## config.mk

```make
export PLATFORM = ihp-sg13g2
export DESIGN_NAME = program_counter_flat
export DESIGN_NICKNAME = d
export VERILOG_FILES = /design/src/rtl/program_counter_pkg.sv /design/src/rtl/program_counter_if.sv /design/src/rtl/program_counter_jump_cond.sv /design/src/rtl/program_counter.sv /design/src/flat_wrapper.sv
export SDC_FILE = /design/constraint.sdc
export NUM_CORES = 1
export LEC_CHECK = 0
export ABC_AREA = 0
export ABC_CLOCK_PERIOD_IN_PS = 3300
export BUFFER_PORTS_ARGS = -buffer_cell sg13g2_buf_2
export CAP_MARGIN = 5
export CORE_AREA = 24 24 91 94
export DETAILED_ROUTE_END_ITERATION = 10
export DIE_AREA = 0 0 115 118
export HOLD_SLACK_MARGIN = 0.15
export PLACE_DENSITY = 0.9
export REMOVE_ABC_BUFFERS = 1
export SLEW_MARGIN = 15
export SYNTH_ARGS = -nofsm -noshare
export SYNTH_HDL_FRONTEND = slang
export SYNTH_HIERARCHICAL = 1
export SYNTH_SLANG_ARGS = --single-unit
```

## constraint.sdc

```tcl
create_clock -name clk -period 3.3 [get_ports clk]
set_input_delay 0.66 -clock clk [delete_from_list [all_inputs] [get_ports clk]]
set_output_delay 0.66 -clock clk [all_outputs]
set_load 0.02 [all_outputs]
```

## src/rtl/program_counter_pkg.sv

```systemverilog
// rtl/program_counter_pkg.sv - shared jump encodings and program counter defaults
package program_counter_pkg;

    localparam int          PC_WIDTH        = 16;
    localparam logic [15:0] PC_RESET_VECTOR = 16'h0000;

    // Hack jump field {j1,j2,j3} = {lt, eq, gt}
    typedef enum logic [2:0] {
        JNULL = 3'b000,
        JGT   = 3'b001,
        JEQ   = 3'b010,
        JGE   = 3'b011,
        JLT   = 3'b100,
        JNE   = 3'b101,
        JLE   = 3'b110,
        JMP   = 3'b111
    } jmp_e;

endpackage

```

## src/rtl/program_counter_if.sv

```systemverilog
// rtl/program_counter_if.sv - control, flag and address bundle between CPU core and program counter
interface program_counter_if
    import program_counter_pkg::*;
#(
    parameter int WIDTH = PC_WIDTH
);
    logic             en;
    logic             clr;
    logic [WIDTH-1:0] a_in;
    logic             is_c;
    logic [2:0]       jmp;
    logic             zr;
    logic             ng;
    logic [WIDTH-1:0] pc;
    logic             take;
    logic             jumped;
    logic             wrapped;

    modport master (
        output en, clr, a_in, is_c, jmp, zr, ng,
        input  pc, take, jumped, wrapped
    );

    modport slave (
        input  en, clr, a_in, is_c, jmp, zr, ng,
        output pc, take, jumped, wrapped
    );
endinterface

```

## src/rtl/program_counter_jump_cond.sv

```systemverilog
// rtl/program_counter_jump_cond.sv - combinational Hack jump condition against ALU flags
module jump_cond (
    input  logic [2:0] jmp,
    input  logic       zr,
    input  logic       ng,
    input  logic       is_c,
    output logic       take
);
    logic lt;
    logic eq;
    logic gt;

    assign lt = ng;
    assign eq = zr;
    assign gt = ~zr & ~ng;

    // A-instructions carry no jump field, so they never jump
    assign take = is_c & ((jmp[2] & lt) | (jmp[1] & eq) | (jmp[0] & gt));
endmodule

```

## src/rtl/program_counter.sv

```systemverilog
// rtl/program_counter.sv - instruction-address register with conditional jump load
module program_counter
    import program_counter_pkg::*;
#(
    parameter int               WIDTH        = PC_WIDTH,
    parameter logic [WIDTH-1:0] RESET_VECTOR = WIDTH'(PC_RESET_VECTOR)
) (
    input  logic               clk,
    input  logic               rst_n,
    program_counter_if.slave   bus
);
    logic [WIDTH-1:0] pc_q;
    logic             jumped_q;
    logic             wrapped_q;
    logic             take;

    jump_cond u_jump_cond (
        .jmp  (bus.jmp),
        .zr   (bus.zr),
        .ng   (bus.ng),
        .is_c (bus.is_c),
        .take (take)
    );

    // clr outranks en; a taken jump is a plain load and never marks a wrap
    always_ff @(posedge clk or negedge rst_n) begin
        if (!rst_n) begin
            pc_q      <= RESET_VECTOR;
            jumped_q  <= 1'b0;
            wrapped_q <= 1'b0;
        end else if (bus.clr) begin
            pc_q      <= RESET_VECTOR;
            jumped_q  <= 1'b0;
            wrapped_q <= 1'b0;
        end else if (bus.en) begin
            if (take) begin
                pc_q     <= bus.a_in;
                jumped_q <= 1'b1;
            end else begin
                pc_q     <= pc_q + WIDTH'(1);
                jumped_q <= 1'b0;
                if (&pc_q) begin
                    wrapped_q <= 1'b1;
                end
            end
        end
    end

    assign bus.pc      = pc_q;
    assign bus.take    = take;
    assign bus.jumped  = jumped_q;
    assign bus.wrapped = wrapped_q;
endmodule

```

## src/flat_wrapper.sv

```systemverilog
// flat-port wrapper written by rule: the top's interface ports become plain ports
module program_counter_flat import program_counter_pkg::*;
#(
    parameter int               WIDTH        = PC_WIDTH,
    parameter logic [WIDTH-1:0] RESET_VECTOR = WIDTH'(PC_RESET_VECTOR)
)
  (clk, rst_n, bus_en, bus_clr, bus_a_in, bus_is_c, bus_jmp, bus_zr, bus_ng, bus_pc, bus_take, bus_jumped, bus_wrapped);
  program_counter_if #(.WIDTH(WIDTH)) bus_i ();
  input  logic clk;
  input  logic rst_n;
  input wire logic [$bits(bus_i.en)-1:0] bus_en;
  input wire logic [$bits(bus_i.clr)-1:0] bus_clr;
  input wire logic [$bits(bus_i.a_in)-1:0] bus_a_in;
  input wire logic [$bits(bus_i.is_c)-1:0] bus_is_c;
  input wire logic [$bits(bus_i.jmp)-1:0] bus_jmp;
  input wire logic [$bits(bus_i.zr)-1:0] bus_zr;
  input wire logic [$bits(bus_i.ng)-1:0] bus_ng;
  output wire logic [$bits(bus_i.pc)-1:0] bus_pc;
  output wire logic [$bits(bus_i.take)-1:0] bus_take;
  output wire logic [$bits(bus_i.jumped)-1:0] bus_jumped;
  output wire logic [$bits(bus_i.wrapped)-1:0] bus_wrapped;
  assign bus_i.en = bus_en;
  assign bus_i.clr = bus_clr;
  assign bus_i.a_in = bus_a_in;
  assign bus_i.is_c = bus_is_c;
  assign bus_i.jmp = bus_jmp;
  assign bus_i.zr = bus_zr;
  assign bus_i.ng = bus_ng;
  assign bus_pc = bus_i.pc;
  assign bus_take = bus_i.take;
  assign bus_jumped = bus_i.jumped;
  assign bus_wrapped = bus_i.wrapped;
  program_counter #(.WIDTH(WIDTH), .RESET_VECTOR(RESET_VECTOR)) u_core (.clk(clk), .rst_n(rst_n), .bus(bus_i));
endmodule
```

==> results of run 1 <==
==> worst max-delay path by stage <==
stage / start / to / slack [ns] / cells after the start
global placement: bus_ng / bus_take / 1.46 / 5
floorplan: bus_ng / bus_take / 1.43 / 3
CTS: bus_ng / bus_take / 1.44 / 5
global route: bus_ng / bus_take / 1.40 / 5
finish: bus_ng / bus_take / 1.44 / 5
detailed placement: bus_ng / u_core/bus.pc[13]$_DFFE_PN0P_ / 1.40 / 9
==> power breakdown <==
part	switching, uW	internal, uW
sequential	10.1	307
combinational	38.3	31.9
clock	48.8	31.9
total	97.1	371
==> cell families (layout without fill, tap and decap cells) <==
logic type,after synthesis,after routing,synth area share [%]
xor+xnor,2,2,1.29
buf+inv,16,68,6.85
simple gates,63,63,27.6
flops,18,18,39.2
compound gates,47,47,20.3
mux,6,6,4.84
==> final cells by class <==
class / count / area share [%]
Inverter: 6 / 1.23
Multi-Input combinational cell: 118 / 45.6
Clock inverter: 2 / 0.408
Clock buffer: 5 / 1.70
Timing Repair Buffer: 55 / 18.0
Sequential cell: 18 / 33.1
==> placed cells by master (no fill, tap or decap) <==
master,count
buf_1,11
a22oi_1,8
nor2b_1,3
nor4_1,5
or2_1,5
and4_1,1
a221oi_1,1
mux2_1,6
nand2_1,3
or2_2,1
buf_2,49
nand2b_2,1
nand4_1,5
nor3_1,2
nand3_1,4
inv_1,8
nor4_2,1
and2_1,9
dfrbpq_1,18
xor2_1,2
nand2b_1,11
a21oi_2,2
and3_1,6
nor2_1,6
o21ai_1,20
a21oi_1,16
==> worst max-delay path, delay by kind of cell <==
kind	cells	cell delay [ns]
and+or+nand+nor	2	0.26
AOI/OAI and AO/OA	1	0.08
buffers and inverters	2	0.20
==> metrics by stage <==
stage,hold WS [ns],std cells
3_5_place_dp,0.290,197
2_1_floorplan,0.328,142
6_report,0.307,204
5_1_grt,0.345,204
3_3_place_gp,0.280,197
4_1_cts,0.317,204
==> flip-flops by register name, summed over array words and instances (netlist names) <==
register and flops:
u_core/bus.jumped 1, u_core/bus.pc 16, u_core/bus.wrapped 1
==> routing by layer <==
layer   GRT usage (%)  up-vias  wire (um)
Metal5              0        -          0
Metal4              0        0        216
Metal3           8.69       56       2550
Metal2           14.6      587       2790
Metal1              -      664          -
==> results.cfg, run 1 <==
[critical_path]
setup.worst_path.end_class = output port
r2r_end = u_core/bus.pc[14]$_DFFE_PN0P_
path_class = primary input to output port
ff2ff_setup_slack_ns = 1.87
cpPeakStageDelay_ns = 0.18
crit_path_start_kind = primary input
r2r-start = u_core/bus.pc[0]$_DFFE_PN0P_
cpMaxStageDelayCell = and2_1
critPathMostFrequentCell = buf_2
crit_required_ns = 2.64
reg2regPathDepth = 5
worstPathMaxFanout = 7
crit_arrival_ns = 1.20
path_cells = buf_2, nand2b_1, o21ai_1, and2_1, buf_2

[synth]
synth.area.top_cells = dfrbpq_1 (39%), o21ai_1 (8.1%), a21oi_1 (6.4%)
ys_warn_count = 5
yosys.area.top_type_share_pct = 39.2
synth_cell_types = 29
synth.most_common_cell = o21ai_1
ys_ff_latch = 18
synthTopCellsByCount = o21ai_1 (20), dfrbpq_1 (18), a21oi_1 (16), nand2b_1 (11), and2_1 (9)
syn_area_per_cell_um2 = 14.8
netlist_area_um2 = 2250
yosysTopAreaCell = dfrbpq_1
synth-seq-area-share_pct = 39.2
ys.flop_type = dfrbpq_1
synth_cells = 152

[flow_run]
drv_cap = 0

[route]
wirelength_um = 5560
drc = 0
vias_per_cell = 6.41
vias = 1307
wire_per_inst_um = 27.3
drt_iter0_drc = 193
firstDrtPassIters = 4
antenna_left = 0

[global_route]
gr-usage-all-layers_pct = 5.69
grt_overflow_total = 0
grt_start_max_net_pins = 9
grt_pass1_vias = 1220
antenna_found_initial = 0
grt_first_pass_wirelength_um = 8310

[finish]
nFillCells = 239
n_antenna_cell = 0
syn2layout_area_growth_pct = 18.4
post-route-util_pct = 62.2
multiInputGateArea_um2 = 1220
drive_above_1_share_pct = 26.5
final-seq-area_um2 = 882
fin_area_um2 = 2670
nets = 230

[timing]
slew_viol_final = 0
rsz0062_at_grt = false
drv_fanout = 0
worst_slew_pin_slew_ns = 0.336
clock_skew_ns = 0.00740
fmax_ghz = 0.539
finalHoldViolCount = 0
period_needed_ns = 1.86
setup-tns-final_ns = 0
setup_viol_count_final = 0
slew_headroom_pct = 86.6
setup_slack_ns = 1.44
post-route-period-util_pct = 56.3

[placement]
dp_hpwl_um = 4430
placed_area_um2 = 2610
post-place-ws_ns = 1.40
gp_congestion = 0.516
port_buffers = 44

[power_and_ir_drop]
cellPowerDensity_nw_per_um2 = 176
leakage_uw = 0.113
ir_drop_v = 0.00252
total_power_uw = 468

[floorplanning]
core_um2 = 4290
initial_core_util_pct = 52.5
tap-cell-count = 0
die_y_um = 118
ios = 45
die-area_um2 = 13600
die_w_um = 115
rows = 17

[clock_tree]
clockRootBuffer = buf_2
cts_resized = 0
cts_setup_buffers = 0
clock_latency_ns = 0.20
htreeDepth = 2
cts_max_path_buffers = 2
numCtsBuffers = 5
path_clk_slew_ns = 0.05
cts_tree = built
ctsHoldBuffers = 0
cts_sinks = 18

[min_path]
hold_path.class = register to register
whs_path_depth = 2
hp-start = u_core/bus.wrapped$_DFFE_PN0P_
whs_endpoint = u_core/bus.wrapped$_DFFE_PN0P_

[outcome]
outcome = completed
Power figures use the tool's default switching activity.
==> run 2, diff against run 1 <==
--- a/config.mk
+++ b/config.mk
@@ -6,7 +6,7 @@
 export NUM_CORES = 1
 export LEC_CHECK = 0
 export ABC_AREA = 0
-export ABC_CLOCK_PERIOD_IN_PS = 3300
+export ABC_CLOCK_PERIOD_IN_PS = 1900
 export BUFFER_PORTS_ARGS = -buffer_cell sg13g2_buf_2
 export CAP_MARGIN = 5
 export CORE_AREA = 24 24 91 94
==> constraint.sdc (replaced) <==
create_clock -name clk -period 1.9 [get_ports clk]
set_input_delay 0.38 -clock clk [delete_from_list [all_inputs] [get_ports clk]]
set_output_delay 0.38 -clock clk [all_outputs]
set_load 0.02 [all_outputs]
==> run 2 against run 1 <==
Register-to-register slack got worse by 1.2 ns. Sequential power increased by 74%. Sequential share of layout area decreased by 0.44 points. Clock power increased by 72%. Flip-flop and latch count unchanged. Cell area increased by 1.4%. First-iteration DRC count decreased by 44%. Worst hold slack got worse by 0.0057 ns. Setup slack got worse by 0.96 ns. Highest routed layer unchanged. Largest power group unchanged. Critical path depth increased by 1. Die area unchanged. Utilization increased by 0.85 points.
==> results.cfg, run 2 (synthesized netlist as in run 1, its figures left out) <==
[finish]
fin_area_um2 = 2700
largest_reg_flops = 16
nets = 235
syn2layout_area_growth_pct = 20.0
layout_common_cells = buf_2 (49), o21ai_1 (20), dfrbpq_1 (18)
nFillCells = 246
n_antenna_cell = 0
drive_above_1_share_pct = 25.8
final_common_cell = buf_2

[timing]
fmax_ghz = 0.706
finalHoldViolCount = 0
fin_hold_ws_ns = 0.301
post-route-period-util_pct = 74.6
clock_skew_ns = 0.00892
worst_slew_pin_slew_ns = 0.338
drv_fanout = 0
setup_viol_count_final = 0
slew_headroom_pct = 86.5
rsz0062_at_grt = false
slew_viol_final = 0
period_needed_ns = 1.42
setup-tns-final_ns = 0

[route]
drc = 0
vias_per_cell = 6.15
firstDrtPassIters = 4
drt_iter0_drc = 109
wire_per_inst_um = 25.6
vias = 1285
wirelength_um = 5350
antenna_left = 0

[critical_path]
worstPathMaxFanout = 6
reg2regPathDepth = 4
crit_path_start_kind = primary input
setup.worst_path.end_class = output port
cp-startpoint = bus_ng
ff2ff_setup_slack_ns = 0.63
crit_arrival_ns = 1.04
path_class = primary input to output port
r2r_end = u_core/bus.pc[14]$_DFFE_PN0P_
r2r-start = u_core/bus.pc[0]$_DFFE_PN0P_
crit_required_ns = 1.52

[min_path]
whs_endpoint = u_core/bus.wrapped$_DFFE_PN0P_
whs_path_depth = 2
hold_path.class = register to register
hp-start = u_core/bus.wrapped$_DFFE_PN0P_

[global_route]
gr-usage-all-layers_pct = 5.65
grt_overflow_total = 0
grt_pass1_vias = 1297
antenna_found_initial = 0
grt_start_max_net_pins = 9
grt_first_pass_wirelength_um = 8400

[outcome]
outcome = completed

[placement]
dp_hpwl_um = 4410
gp_congestion = 0.530
placed_area_um2 = 2650
port_buffers = 44

[floorplanning]
core_um2 = 4290
initial_core_util_pct = 52.5
tap-cell-count = 0
die-area_um2 = 13600
rows = 17
die_w_um = 115
die_y_um = 118
ios = 45

[power_and_ir_drop]
ir_drop_v = 0.00248
cellPowerDensity_nw_per_um2 = 301
leakage_uw = 0.109
total_power_uw = 812

[clock_tree]
clockRootBuffer = buf_2
cts_setup_buffers = 0
ctsHoldBuffers = 0
cts_max_path_buffers = 2
numCtsBuffers = 5
cts_tree = built
clock_latency_ns = 0.20
htreeDepth = 2
cts_sinks = 18
cts_resized = 0
path_clk_slew_ns = 0.05

[flow_run]
drv_cap = 0
run 2: changes by cell type in the layout (fill, tap and decap cells not counted):
cell / change
buf_1: +5
run 2: power breakdown:
group	switching [uW]	internal, uW
Combinational	66.1	57.2
Sequential	17.1	533
Clock	83.4	55.4
run 2: per-layer routing:
metal	track usage, %	vias to the layer above	wire, um
Metal4	0	0	363
Metal3	9.40	61	2590
Metal2	13.6	554	2400
Metal5	0	-	0
Metal1	-	670	-
run 2: how the worst max path moves through the flow:
stage	end	slack (ns)	cells past startpoint
2_1_floorplan	u_core/bus.pc[14]$_DFFE_PN0P_	0.39	7
3_3_place_gp	u_core/bus.pc[1]$_DFFE_PN0P_	0.50	10
3_5_place_dp	u_core/bus.pc[2]$_DFFE_PN0P_	0.44	10
4_1_cts	bus_take	0.49	6
5_1_grt	bus_take	0.42	6
6_report	bus_take	0.48	6
run 2: layout make-up:
class | instances | area [um^2] | share of cell area (%)
Timing Repair Buffer | 60 | 515 | 19.1
Sequential cell | 18 | 882 | 32.6
Clock buffer | 5 | 45.4 | 1.68
Clock inverter | 2 | 10.9 | 0.403
Inverter | 6 | 32.7 | 1.21
Multi-Input combinational cell | 118 | 1220 | 45.0
run 2: per-stage QoR:
| step | util [%] | cells | setup WS (ns) |
|---|---|---|---|
| final | 63.0 | 209 | 0.483 |
| after global routing | 63.0 | 209 | 0.419 |
| after CTS | 63.0 | 209 | 0.491 |
| after detailed placement | 61.7 | 202 | 0.439 |
| after global placement | 61.7 | 202 | 0.502 |
| after floorplan | - | 142 | 0.386 |
run 2: worst max-delay path: stages:
cell	delay [ns]
buf_2	0.06
nand2b_1	0.08
o21ai_1	0.08
and2_1	0.16
buf_1	0.15
buf_2	0.13
==> run 3, diff against run 2 <==
--- a/config.mk
+++ b/config.mk
@@ -6,14 +6,14 @@
 export NUM_CORES = 1
 export LEC_CHECK = 0
 export ABC_AREA = 0
-export ABC_CLOCK_PERIOD_IN_PS = 1900
+export ABC_CLOCK_PERIOD_IN_PS = 1200
 export BUFFER_PORTS_ARGS = -buffer_cell sg13g2_buf_2
 export CAP_MARGIN = 5
-export CORE_AREA = 24 24 91 94
+export CORE_AREA = 24 24 95 98
 export DETAILED_ROUTE_END_ITERATION = 10
-export DIE_AREA = 0 0 115 118
+export DIE_AREA = 0 0 119 122
 export HOLD_SLACK_MARGIN = 0.15
-export PLACE_DENSITY = 0.9
+export PLACE_DENSITY = 0.85
 export REMOVE_ABC_BUFFERS = 1
 export SLEW_MARGIN = 15
 export SYNTH_ARGS = -nofsm -noshare
==> constraint.sdc (replaced) <==
create_clock -name clk -period 1.2 [get_ports clk]
set_input_delay 0.24 -clock clk [delete_from_list [all_inputs] [get_ports clk]]
set_output_delay 0.24 -clock clk [all_outputs]
set_load 0.02 [all_outputs]
==> run 3 against run 2 <==
Non-clock buffer count rose by 13. Critical path depth is 1 higher. Power up 70%. Global-route usage decreased by 0.32 points. Register-to-register slack lost 0.54 ns. Clock skew is 0.0056 ns lower. Clock power rose by 120%. Via count is 2.3% higher. Combinational power increased by 72%. Worst hold slack worse by 0.066 ns. Final cell count is 6.2% higher. Setup slack got worse by 0.43 ns. Critical path type unchanged.
==> results.cfg, run 3 (synthesized netlist as in run 1, its figures left out) <==
[outcome]
outcome = completed

[route]
firstDrtPassIters = 4
vias_per_cell = 5.92
drc = 0
metal3_wirelength_um = 2690
antenna_left = 0
vias = 1314
drt_iter0_drc = 95
wl_metal2_um = 2570
wirelength_um = 5400
wire_per_inst_um = 24.3
wl_metal4_um = 136

[clock_tree]
cts_tree = built
numCtsBuffers = 5
ctsHoldBuffers = 0
cts_max_path_buffers = 2
path_clk_slew_ns = 0.04
clockRootBuffer = buf_4
clock_latency_ns = 0.19
htreeDepth = 2
cts_sinks = 18

[timing]
setup_viol_count_final = 0
finalHoldViolCount = 0
fmax_ghz = 0.875
slew_viol_final = 0
drv_fanout = 0
post-route-period-util_pct = 95.3
clock_skew_ns = 0.00333
fin_hold_ws_ns = 0.236
period_needed_ns = 1.14
slew_headroom_pct = 90.8
setup-tns-final_ns = 0
worst_slew_pin_slew_ns = 0.232

[finish]
fin_area_um2 = 2840
layout_common_cells = buf_2 (48), buf_1 (25), o21ai_1 (20)
largest_reg_flops = 16
n_antenna_cell = 0
syn2layout_area_growth_pct = 26.3
post-route-util_pct = 59.2
drive_above_1_share_pct = 27.0
final_common_cell = buf_2
nets = 248
final_cells = 222

[critical_path]
critPathTopFamily = buffers and inverters
cp-startpoint = bus_ng
setup.worst_path.end_class = output port
cp_num_buf_inv = 4
crit_path_start_kind = primary input
crit_required_ns = 0.96
critPathMostFrequentCell = buf_2
worstPathMaxFanout = 8
crit_arrival_ns = 0.90
path_class = primary input to output port
cpMaxStageDelayCell = and2_2
r2r-start = u_core/bus.pc[2]$_DFFE_PN0P_
path_cells = buf_2, nand2b_1, o21ai_1, and2_2, buf_2, buf_1, buf_2
cpPeakStageDelay_ns = 0.12

[floorplanning]
core_um2 = 4800
initial_core_util_pct = 46.9
die-area_um2 = 14500
die_w_um = 119
tap-cell-count = 0
die_y_um = 122
rows = 18
ios = 45

[power_and_ir_drop]
cellPowerDensity_nw_per_um2 = 485
ir_drop_v = 0.00319
leakage_uw = 0.133

[global_route]
grt_start_max_net_pins = 9
gr-usage-all-layers_pct = 5.33
grt_first_pass_wirelength_um = 8460
grt_pass1_vias = 1338
grt_overflow_total = 0
antenna_found_initial = 0

[placement]
gp_congestion = 0.547
placed_area_um2 = 2740
port_buffers = 44
placedCellCount = 214
dp_hpwl_um = 4250

[min_path]
hold_path.class = primary input to asynchronous set/reset pin

[flow_run]
drv_cap = 0
## run 3: what timing repair did
action / 4_1_cts / 5_1_grt
endpoints found under the hold margin: 0 / 0
cloned: 0 / 0
setup buffers: 0 / 1
endpoints found under the setup margin: 1 / 3
pin swaps: 0 / 1
gates resized for setup: 1 / 2
## run 3: layer usage
layer | global-route usage [%] | share of wire, %
Metal5 | 0 | 0
Metal4 | 0 | 2.5
Metal3 | 9.16 | 50
Metal2 | 12.6 | 48
## run 3: metrics by stage
stage               power, uW  worst slack [ns]
CTS                      1390            0.0246
detailed placement       1090           -0.0458
finish                   1380            0.0568
global placement         1080           -0.0153
floorplan                 978            -0.174
global route             1440           -0.0137
## run 3: final timing paths
kind	endpoint	slack, ns	depth (start not counted)
worst min-delay path	u_core/bus.pc[2]$_DFFE_PN0P_	0.24	1
worst max register to register	u_core/bus.pc[7]$_DFFE_PN0P_	0.09	6
worst min register to register	u_core/bus.wrapped$_DFFE_PN0P_	0.29	2
worst max-delay path	bus_take	0.06	7
min in group clk	u_core/bus.pc[14]$_DFFE_PN0P_	0.25	2
max in group asynchronous	u_core/bus.pc[12]$_DFFE_PN0P_	0.67	2
## run 3: where the power goes
part           internal, uW  switching, uW
sequential              848           20.2
combinational          99.0            113
clock                   158            141
## run 3: final cells by class
cell class	instances	area, um^2
clock buffers	5	72.6
flip-flops and latches	18	882
multi-input cells	118	1230
clock inverters	2	10.9
inverters	6	32.7
repair buffers	73	617
fillers	288	1960
## run 3: worst register-to-register path, stage delays in order, from the launching register on
cell and delay (ns):
dfrbpq_1 0.24, nand4_1 0.12, buf_1 0.14, buf_2 0.13, nor4_1 0.18, o21ai_1 0.10, a21oi_1 0.08
